`config.mk`:
```
export PLATFORM = asap7
export DESIGN_NAME = fetch_queue
export DESIGN_NICKNAME = d
export VERILOG_FILES = /design/src/rtl/fetch_queue.sv
export SDC_FILE = /design/constraint.sdc
export NUM_CORES = 1
export LEC_CHECK = 0
export BUFFER_PORTS_ARGS = -buffer_cell BUFx2_ASAP7_75t_R
export CAP_MARGIN = 40
export CORE_UTILIZATION = 50
export CORNER = BC
export DETAILED_ROUTE_END_ITERATION = 10
export GPL_ROUTABILITY_DRIVEN = 0
export MAX_ROUTING_LAYER = M5
export PLACE_DENSITY = 0.73
export REMOVE_ABC_BUFFERS = 1
export SYNTH_ARGS = -nofsm -noshare
export SYNTH_HDL_FRONTEND = slang
export SYNTH_SLANG_ARGS = --single-unit
```
`constraint.sdc`:
```
# times in ps, capacitances in fF
create_clock -name clk -period 1060 [get_ports clk]
set_clock_uncertainty 20 [all_clocks]
set_input_delay 212 -clock clk [delete_from_list [all_inputs] [get_ports clk]]
set_output_delay 212 -clock clk [all_outputs]
set_load 2 [all_outputs]
```
`src/rtl/fetch_queue.sv`:
```
// fetch_queue: sequential instruction fetch front-end.
// Issues one read per cycle to a one-cycle-latency instruction memory while
// the FIFO has room. Returned words are stored with their PC and presented
// to decode via valid/ready. A redirect flushes the queue and any in-flight
// read, then restarts fetch at the new (word-aligned) PC.
module fetch_queue #(
  parameter int              XLEN     = 32,
  parameter logic [XLEN-1:0] RESET_PC = {XLEN{1'b0}},
  parameter int              DEPTH    = 2
) (
  input  logic            clk,
  input  logic            rst,
  output logic            imem_req,
  output logic [XLEN-1:0] imem_addr,
  input  logic [XLEN-1:0] imem_rdata,
  input  logic            redirect,
  input  logic [XLEN-1:0] redirect_pc,
  output logic            inst_valid,
  output logic [XLEN-1:0] inst,
  output logic [XLEN-1:0] inst_pc,
  input  logic            inst_ready
);

  localparam int PW = (DEPTH > 1) ? $clog2(DEPTH) : 1;
  localparam int CW = $clog2(DEPTH + 1);

  localparam logic [PW-1:0]   PTR_ONE  = PW'(1'b1);
  localparam logic [CW-1:0]   CNT_ONE  = CW'(1'b1);
  localparam logic [CW:0]     DEPTH_W  = (CW + 1)'(DEPTH);
  localparam logic [XLEN-1:0] PC_STEP  = XLEN'(3'd4);

  logic [XLEN-1:0] fetch_pc_q, fetch_pc_d;
  logic [XLEN-1:0] inflight_pc_q, inflight_pc_d;
  logic            inflight_q, inflight_d;
  logic [PW-1:0]   rd_ptr_q, rd_ptr_d;
  logic [PW-1:0]   wr_ptr_q, wr_ptr_d;
  logic [CW-1:0]   count_q, count_d;
  logic [XLEN-1:0] pc_mem_q   [DEPTH];
  logic [XLEN-1:0] inst_mem_q [DEPTH];

  logic            pop_s;
  logic            push_s;
  logic            issue_s;
  logic            not_empty_s;
  logic [CW:0]     occ_s;

  // Handshake decode: pop, push and the space check that gates issue.
  // A pop in the same cycle frees a slot, which sustains one fetch per cycle.
  always_comb begin
    not_empty_s = (count_q != {CW{1'b0}});
    pop_s       = not_empty_s & inst_ready & ~redirect;
    push_s      = inflight_q & ~redirect;
    occ_s       = {1'b0, count_q} + (CW + 1)'(inflight_q) - (CW + 1)'(pop_s);
    issue_s     = ~rst & ~redirect & (occ_s < DEPTH_W);
  end

  // Next-state for fetch PC, in-flight tag and FIFO bookkeeping; redirect wins.
  always_comb begin
    fetch_pc_d    = fetch_pc_q;
    inflight_d    = inflight_q;
    inflight_pc_d = inflight_pc_q;
    rd_ptr_d      = rd_ptr_q;
    wr_ptr_d      = wr_ptr_q;
    count_d       = count_q;
    if (redirect) begin
      fetch_pc_d = {redirect_pc[XLEN-1:2], 2'b00};
      inflight_d = 1'b0;
      rd_ptr_d   = {PW{1'b0}};
      wr_ptr_d   = {PW{1'b0}};
      count_d    = {CW{1'b0}};
    end else begin
      // Without redirect an outstanding read always completes this cycle,
      // so inflight simply follows whether a new read goes out.
      inflight_d = issue_s;
      if (issue_s) begin
        inflight_pc_d = fetch_pc_q;
        fetch_pc_d    = fetch_pc_q + PC_STEP;
      end else begin
        inflight_pc_d = inflight_pc_q;
      end
      if (push_s) begin
        wr_ptr_d = wr_ptr_q + PTR_ONE;
      end else begin
        wr_ptr_d = wr_ptr_q;
      end
      if (pop_s) begin
        rd_ptr_d = rd_ptr_q + PTR_ONE;
      end else begin
        rd_ptr_d = rd_ptr_q;
      end
      case ({push_s, pop_s})
        2'b10:   count_d = count_q + CNT_ONE;
        2'b01:   count_d = count_q - CNT_ONE;
        default: count_d = count_q;
      endcase
    end
  end

  // Control state registers.
  always_ff @(posedge clk or posedge rst) begin
    if (rst) begin
      fetch_pc_q    <= RESET_PC;
      inflight_q    <= 1'b0;
      inflight_pc_q <= {XLEN{1'b0}};
      rd_ptr_q      <= {PW{1'b0}};
      wr_ptr_q      <= {PW{1'b0}};
      count_q       <= {CW{1'b0}};
    end else begin
      fetch_pc_q    <= fetch_pc_d;
      inflight_q    <= inflight_d;
      inflight_pc_q <= inflight_pc_d;
      rd_ptr_q      <= rd_ptr_d;
      wr_ptr_q      <= wr_ptr_d;
      count_q       <= count_d;
    end
  end

  // FIFO storage: capture {pc, word} at the tail when a response is accepted.
  always_ff @(posedge clk or posedge rst) begin
    if (rst) begin
      for (int i = 0; i < DEPTH; i++) begin
        pc_mem_q[i]   <= {XLEN{1'b0}};
        inst_mem_q[i] <= {XLEN{1'b0}};
      end
    end else if (push_s) begin
      pc_mem_q[wr_ptr_q]   <= inflight_pc_q;
      inst_mem_q[wr_ptr_q] <= imem_rdata;
    end
  end

  // Output drive: head entry, zeroed while the queue is empty.
  always_comb begin
    imem_req   = issue_s;
    imem_addr  = fetch_pc_q;
    inst_valid = not_empty_s;
    if (not_empty_s) begin
      inst    = inst_mem_q[rd_ptr_q];
      inst_pc = pc_mem_q[rd_ptr_q];
    end else begin
      inst    = {XLEN{1'b0}};
      inst_pc = {XLEN{1'b0}};
    end
  end

endmodule
```
### Word level (Yosys, flattened, before mapping)

Cells that the tools add are included.

* register bits: 197
* logic and storage cells: 60

* add/sub/neg operators: 7
* $lt $le $gt $ge: 4
* eq/ne operators: 2
* muxes and demuxes: 21
* bitwise logic cells: 9
* reduce and logical (&&, ||, !) cells: 7

Operator list (count)
* $mux W32: 11
* $bwmux W64: 2
* $add A32 B3 Y32 const B: 1
* $demux W32 S1: 1
* $reduce_bool A2 Y1: 4
* $and A1 B1 Y1: 5
* $mux W1: 5
* $ge A2 B2 Y1 const B: 2
* $not A1 Y2: 2
* $pmux W2 S2: 1
* $add A2 B1 Y3: 1
* $lt A3 B2 Y1 const B: 1
* $reduce_bool A3 Y1: 1
* $sub A3 B1 Y3: 1
* $add A1 B1 Y1 const B: 2
* $add A2 B1 Y2 const B: 1
* $eq A2 B1 Y1 const B: 1
* $eq A2 B2 Y1 const B: 1
* $lt A2 B1 Y1 const B: 1
* $mux W2: 1
* $not A1 Y1: 2
* $reduce_and A2 Y1: 1
* $sub A2 B1 Y2 const B: 1
* $logic_and A1 B1 Y1: 1

### Depth between registers and ports, before layout

Gate-level depths: netlist (run 1).

* word-level depth: 8
* depth in mapped cells: 7
* mapped depth without buffers: 6

### Least setup slack after synthesis (run 1)

No wires, ideal clock.

* path type: input to output
* start point: in inst_ready
* end point: out imem_req
* data arrival time: 314.9 ps
* slack: 513.1 ps
* stages on the path: 5
* cell sequence: OR2x2 AOI22x1 OR3x2 INVx2 BUFx3

* word-level cells in the longest chain between the ends: 5

Ends and longest elaborated chain
* start: declaration: line 21 `input logic inst_ready`
* $and A1 B1 Y1 (2 in series): line 51 `pop_s = not_empty_s & inst_ready & ~redirect;`
* $sub A3 B1 Y3: line 53 `occ_s = {1'b0, count_q} + (CW + 1)'(inflight_q) - (CW + 1)'(pop_s);`
* $lt A3 B2 Y1: line 54 `issue_s = ~rst & ~redirect & (occ_s < DEPTH_W);`
* $and A1 B1 Y1: line 54
* end: declaration: line 13 `output logic imem_req,`

No other way between the ends.

### Final worst setup path (run 1)

* start point: in redirect
* end point: out imem_req

* word-level cells in the longest chain between the ends: 5
* elaborated cells on any way between the ends: 6

Ends and longest elaborated chain
* start: declaration: line 16 `input logic redirect,`
* $not A1 Y1 (no source line) *
* $and A1 B1 Y1: line 51
* $sub A3 B1 Y3: line 53
* $lt A3 B2 Y1: line 54
* $and A1 B1 Y1 *: line 54

Every way passes the cells marked *; elsewhere a longest branch is shown, timed or not.

==> metrics.md, run 1 <==
| Metric | Value |
|---|---|
| ANT cells | 0 |
| Worst path required time | 828 ps |
| M2 Track Usage GR | 0.2432 |
| Clk pwr share | 0.282 |
| Top Ports | 166 |
| Top post-synthesis cells by area | DFFASRHQNx1 (51%), NAND2x1 (9.3%), OA21x2 (8.9%) |
| Clk pin slew, worst setup/hold paths | 14 ps |
| DR WL/cell | 2.055 um |
| Largest net degree at the start of global routing | 107 |
| Outcome | finished clean |
| Synth Cell Area | 140.6 um2 |
| Vias in the first global route | 8907 |
| Register bit count reported by yosys | 189 |
| Placed wire-length estimate | 1.883 mm |
| Starting Density | 0.5099 |
| Register area share after synthesis | 0.5096 |
| # clock sinks | 189 |
| WP data arrival | 476 ps |
| CTS tree | built |
| Synth top area share | 0.5096 |
| LEAKAGE | 84.37 nW |
| Clock Latency Late Sink | 65 ps |
| Critical Path Source Type | primary input |
| Die Footprint | 352.2 um2 |
| H-tree Lvls | 4 |
| Worst Setup EP | imem_req |
| M2 wire length | 1.111 mm |
| Top_reg_cell synth | DFFASRHQNx1 |
| Final Hold Viols | 0 |
| Crit Path Class | in2out |
| Distinct cells, synth | 37 |
| Iter 0 DRT Violations | 161 |
| DRC violations left | 0 |
| Share of post-route cells with drive strength above 1 | 0.3969 |
| Critical Path Sink Type | output port |
| Seq pwr share | 0.471 |
| Post-route cell area | 166.9 um2 |
| Via density per instance | 6.958 |
| M3 routed WL | 1.371 mm |
| Clk buf depth | 2 |
| Yosys top cell by area | DFFASRHQNx1 |
| Setup TNS | 0 ps |
| Switching power | 240.2 uW |
| Total setup buffers inserted after CTS | 0 |
| M4 Routed Length | 301 um |
| Worst reg-to-reg setup slack | 715 ps |
| Final std cells w/o fill | 1392 |
| RR Startpoint | count_q[0]$_DFFE_PP0P_ |
| Mean post-synth cell area | 0.1486 um2 |
| IO Port Bufs | 159 |
| Crit Reg-Reg Endpoint | imem_addr[22]$_DFFE_PP0P_ |
| P per Cell Area | 4796 nW/um2 |
| P&R area growth vs syn | 18.75% |
| Core area | 275.7 um2 |
| Final Max Slew Viols | 0 |
| Multi-input logic area | 59.19 um2 |
| Worst Reg-to-Reg Cells | 6 |
| PostCTS Resize Cnt | 0 |
| Gr ovfl total | 0 |
| Reported max-cap violation count | 0 |
| Warnings from Yosys | 1 |
| Final Cycle Share | 0.6683 |
| Hold Path Class | reg2reg |
| Antenna viol nets, final | 0 |
| M4 Use GR | 0.02735 |
| Fmax | 1412 MHz |
| Clk root buf | BUFx4 |
| Net Sw Frac | 0.3000 |
| Final worst path period need | 708.4 ps |
| FF+latch area | 71.65 um2 |
| RSZ-0062 raised after global routing | false |
| First drt pass iteration count | 4 |
| DR vias | 9686 |
| Ys async rst share | 1.000 |
| Post-CTS Hold Buffers | 0 |
| Mapped Cells | 946 |
| Dpl cell area | 160.7 um2 |
| Placed insts | 1357 |
| First-pass GRT wire length | 4.506 mm |
| Most crowded layer after global routing | M2 |
| Max_slew headroom | 0.3136 |
| Worst VDD drop | 1576 uV |
| Routed WL | 2.861 mm |
| Core Rows | 61 |
| Slew of the pin with the lowest slew margin | 219.6 ps |
| Crit path max fanout | 45 |
| Fillers | 1567 |
| Worst setup path startpoint | redirect |
| Layout Nets | 1325 |
| Die Wd | 18.77 um |
| Final setup vio count | 0 |
| Internal power | 560.4 uW |
| Total GRT Usage | 0.1313 |
| TritonCTS Buffers | 17 |
| Part of the power in combinational logic | 0.247 |
| Grt M3 use | 0.2017 |
| Total power | 800.6 uW |
| Die height | 18.77 um |
[metrics by stage]
stage,worst slack (ps),hold slack [ps],utilization
finish,351.6,19.50,0.6055
global route,344.3,20.64,0.6055
CTS,367.5,20.06,0.6028
detailed placement,368.9,19.83,0.5828
global placement,325.1,19.46,0.5782
floorplan,425.9,18.37,-
[placed cells by master (no fill, tap or decap), types with 4 or more instances in the layout]
master | synthesis | final
AOI21x1 | 41 | 41
NAND2x1 | 150 | 150
AND2x2 | 50 | 50
BUFx2 | 63 | 160
TIEHIx1 | 1 | 189
OR2x2 | 43 | 43
OR4x1 | 5 | 5
OA211x2 | 72 | 72
OR3x1 | 21 | 20
TIELOx1 | 1 | 4
OR5x1 | 4 | 4
AND3x1 | 7 | 6
OA21x2 | 122 | 122
BUFx10 | 0 | 17
AO221x1 | 11 | 11
INVx5 | 0 | 5
AO32x1 | 8 | 8
AO21x1 | 12 | 12
BUFx16f | 0 | 5
INVx1 | 101 | 100
DFFASRHQNx1 | 189 | 189
AOI211x1 | 7 | 7
NOR2x1 | 10 | 10
[cell type report]
cell class	count	area share
clock buffers	23	0.02655
clock inverters	9	0.006376
inverters	102	0.02699
multi-input cells	584	0.3546
flip-flops and latches	189	0.4292
well taps	122	0.02131
tie cells	193	0.05057
repair buffers	170	0.08445
[worst min path at each step]
stage	startpoint	endpoint	slack, ps	depth (start not counted)
floorplan	pc_mem_q[40]$_DFFE_PP0P_	pc_mem_q[40]$_DFFE_PP0P_	18	1
global placement	pc_mem_q[60]$_DFFE_PP0P_	pc_mem_q[60]$_DFFE_PP0P_	19	1
detailed placement	pc_mem_q[43]$_DFFE_PP0P_	pc_mem_q[43]$_DFFE_PP0P_	20	1
CTS	pc_mem_q[57]$_DFFE_PP0P_	pc_mem_q[57]$_DFFE_PP0P_	20	1
global route	pc_mem_q[42]$_DFFE_PP0P_	pc_mem_q[42]$_DFFE_PP0P_	21	1
finish	pc_mem_q[47]$_DFFE_PP0P_	pc_mem_q[47]$_DFFE_PP0P_	19	1
[flip-flops by register name, indices dropped and copies added (netlist names)]
name	count
pc_mem_q	60
inflight_q	1
inflight_pc_q	30
count_q	2
imem_addr	30
inst_mem_q	64
wr_ptr_q	1
rd_ptr_q	1
[synth_stat cells, types with 2 or more instances]
master and instances:
BUFx3 4, XNOR2x2 3, AO222x2 3, NOR3x1 3, BUFx2 63, OA21x2 122
NAND2x1 150, INVx1 101, OR5x1 4, BUFx6f 2, AND2x2 50, AND3x1 7
DFFASRHQNx1 189, OR4x1 5, XNOR2x1 2, NOR2x1 10, AOI211x1 7, AO32x1 8
OR2x2 43, OR3x1 21, AO221x1 11, AO21x1 12, OA211x2 72, AOI21x1 41
[power groups by stage]
stage | logic [mW] | clock network (mW) | registers [mW]
2_1_floorplan | 0.162 | 0 | 0.385
3_3_place_gp | 0.194 | 0 | 0.382
3_5_place_dp | 0.197 | 0 | 0.383
4_1_cts | 0.198 | 0.228 | 0.377
5_1_grt | 0.209 | 0.235 | 0.381
6_report | 0.198 | 0.226 | 0.377
[worst max-delay path, stage by stage]
cell	delay (ps)
BUFx2	49
OR3x2	88
INVx2	66
BUFx2	28
[logic make-up after synthesis]
group	Yosys count	share of synthesized area
xor gates and xnor gates	6	0.007052
other	2	0.0006223
AOI/OAI and AO/OA	280	0.2242
and+or+nand+nor	298	0.1894
DFF	189	0.5096
buffers and inverters	171	0.06907
[metal layers]
layer / part of all wire / up-vias
M1: - / 3572
M2: 0.39 / 5439
M3: 0.48 / 590
M4: 0.11 / 85
M5: 0.027 / 0
M6: 0 / 0
M7: 0 / -
Note: power is estimated with default switching activity, not from simulation.
==> run 2, diff against run 1 <==
--- a/config.mk
+++ b/config.mk
@@ -12,7 +12,7 @@
 export DETAILED_ROUTE_END_ITERATION = 10
 export GPL_ROUTABILITY_DRIVEN = 0
 export MAX_ROUTING_LAYER = M5
-export PLACE_DENSITY = 0.73
+export PLACE_DENSITY = 0.76
 export REMOVE_ABC_BUFFERS = 1
 export SYNTH_ARGS = -nofsm -noshare
 export SYNTH_HDL_FRONTEND = slang
==> constraint.sdc (replaced) <==
# times in ps, capacitances in fF
create_clock -name clk -period 635 [get_ports clk]
set_clock_uncertainty 20 [all_clocks]
set_input_delay 127 -clock clk [delete_from_list [all_inputs] [get_ports clk]]
set_output_delay 127 -clock clk [all_outputs]
set_load 2 [all_outputs]
==> metrics.md, run 2 (same netlist as run 1, synthesis figures left out) <==
| Metric | Value |
|---|---|
| Placed wire-length estimate | 1.907 mm (+1.2%) |
| ANT cells | 0 (unchanged) |
| Crit Path Class | in2out |
| DR vias | 9679 (-0.072%) |
| Routed WL | 2.884 mm (+0.80%) |
| Top Ports | 166 (unchanged) |
| Largest register by flop count | inst_mem_q |
| P&R area growth vs syn | 18.52% |
| Crit-path leading delay family | buffers and inverters |
| DRC violations left | 0 (unchanged) |
| FF+latch area | 71.65 um2 (unchanged) |
| Final Max Slew Viols | 0 (unchanged) |
| RSZ-0062 raised after global routing | false |
| Final Cycle Share | 0.7109 |
| PostCTS Resize Cnt | 0 (unchanged) |
| Worst path slowest cell | BUFx2 |
| Core Rows | 61 (unchanged) |
| LEAKAGE | 84.27 nW (-0.13%) |
| Setup TNS | 0 ps (unchanged) |
| Critical path depth | 4 (unchanged) |
| Fillers | 1572 (+0.32%) |
| Clk buf depth | 2 (unchanged) |
| Total GRT Usage | 0.1321 (+0.0008517) |
| M3 routed WL | 1.387 mm (+1.2%) |
| Placed insts | 1362 (+0.37%) |
| Die Wd | 18.77 um (unchanged) |
| Final Hold Viols | 0 (unchanged) |
| # clock sinks | 189 (unchanged) |
| First-pass GRT wire length | 4.515 mm (+0.20%) |
| Multi-input logic area | 59.19 um2 (unchanged) |
| Outcome | finished clean |
| First drt pass iteration count | 4 (unchanged) |
| WP data arrival | 304 ps (-172 ps) |
| Most used cell, CP | BUFx2 |
| Iter 0 DRT Violations | 236 (+47%) |
| Hold Path Class | reg2reg |
| Hold Path Stages | 1 (unchanged) |
| Largest register FFs | 64 (unchanged) |
| DR WL/cell | 2.066 um (+0.52%) |
| IO Port Bufs | 159 (unchanged) |
| Biggest regs | inst_mem_q x64, pc_mem_q x60 |
| Worst Reg-to-Reg Cells | 7 (+1) |
| Total setup buffers inserted after CTS | 0 (unchanged) |
| Final worst path period need | 451.4 ps |
| Max_slew headroom | 0.4553 (+0.1417) |
| Commonest non-fill, non-tap cells in the layout | DFFASRHQNx1 (189), TIEHIx1 (189), BUFx2 (161) |
| Share of post-route cells with drive strength above 1 | 0.3987 (+0.001894) |
| Clk root buf | BUFx4 |
| Antenna viol nets, final | 0 (unchanged) |
| Clk pin slew, worst setup/hold paths | 14 ps (about the same) |
| Largest net degree at the start of global routing | 95 (-11%) |
| TritonCTS Buffers | 17 (unchanged) |
| Reported max-cap violation count | 0 (unchanged) |
| Post-route cell area | 166.6 um2 (-0.19%) |
| Critical Path Source Type | primary input |
| Via density per instance | 6.933 (-0.36%) |
| Vias in the first global route | 8777 (-1.5%) |
| Clock Latency Late Sink | 64 ps (about the same) |
| M4 Routed Length | 330 um (+9.6%) |
| Die height | 18.77 um (unchanged) |
| Worst path required time | 488 ps (-340 ps) |
| Core area | 275.7 um2 (unchanged) |
| Crit path max fanout | 45 (unchanged) |
| Post-CTS Hold Buffers | 0 (unchanged) |
| H-tree Lvls | 4 (unchanged) |
| P per Cell Area | 7858 nW/um2 (+64%) |
| Die Footprint | 352.2 um2 (unchanged) |
| Worst setup margin | 183.6 ps (-168.1 ps) |
| Final std cells w/o fill | 1396 (+0.29%) |
| CTS tree | built |
| Critical Path Sink Type | output port |
| M2 wire length | 1.088 mm (-2.1%) |
| Pre-CTS WS | 192.8 ps (-176.1 ps) |
| Final setup vio count | 0 (unchanged) |
| Dpl cell area | 160.9 um2 (+0.13%) |
| Critical path cell sequence | BUFx2, OR3x2, INVx2, BUFx2 |
| Slew of the pin with the lowest slew margin | 174.3 ps (-45.35 ps) |
| Worst VDD drop | 2621 uV (+66%) |
| WP buf/inv | 3 (unchanged) |
| Critical Path Max Stage Delay | 51 ps (-36 ps) |
| Fmax | 2215 MHz |
| Starting Density | 0.5099 (unchanged) |
| Gr ovfl total | 0 (unchanged) |
| Layout Nets | 1330 (+0.38%) |
run 2: changes by cell type in the layout (fill, tap and decap cells not counted), sizes merged:
cell	before	now
BUF	193	195
INV	110	112
run 2: where the power goes:
group	internal [mW]	switching [mW]
clock	0.175	0.174
combinational	0.175	0.156
sequential	0.558	0.0717
total	0.908	0.401
run 2: path summary, 6_finish.rpt:
check / from / to / slack [ps]
min in group asynchronous: rst / pc_mem_q[7]$_DFFE_PP0P_ / 79
setup / recovery: redirect / imem_req / 184
hold reg to reg: pc_mem_q[48]$_DFFE_PP0P_ / pc_mem_q[48]$_DFFE_PP0P_ / 20
setup reg to reg: count_q[0]$_DFFE_PP0P_ / imem_addr[9]$_DFFE_PP0P_ / 344
max in group asynchronous: rst / pc_mem_q[48]$_DFFE_PP0P_ / 406
hold / removal: pc_mem_q[48]$_DFFE_PP0P_ / pc_mem_q[48]$_DFFE_PP0P_ / 20
run 2: metal layers:
metal	vias to the layer above	GRT usage	share of wire
M1	3582	-	-
M2	5405	0.2450	0.38
M3	614	0.2030	0.48
M4	78	0.02735	0.11
M5	0	0.02214	0.027
M6	0	-	0
M7	-	-	0
run 2: final cells by class:
class	instances	area share
Sequential cell	189	0.4300
Multi-Input combinational cell	584	0.3553
Timing Repair Buffer	175	0.08584
Tie cell	193	0.05067
Inverter	102	0.02704
Clock buffer	20	0.02249
Tap cell	122	0.02135
Clock inverter	11	0.007350
run 2: per-stage QoR:
step | util | power, mW | hold WS, ps
after floorplan | - | 0.9136 | 18.37
after global placement | 0.5805 | 0.9626 | 19.40
after detailed placement | 0.5836 | 0.9691 | 19.81
after CTS | 0.6016 | 1.315 | 19.98
after global routing | 0.6043 | 1.351 | 20.35
final | 0.6043 | 1.309 | 19.62
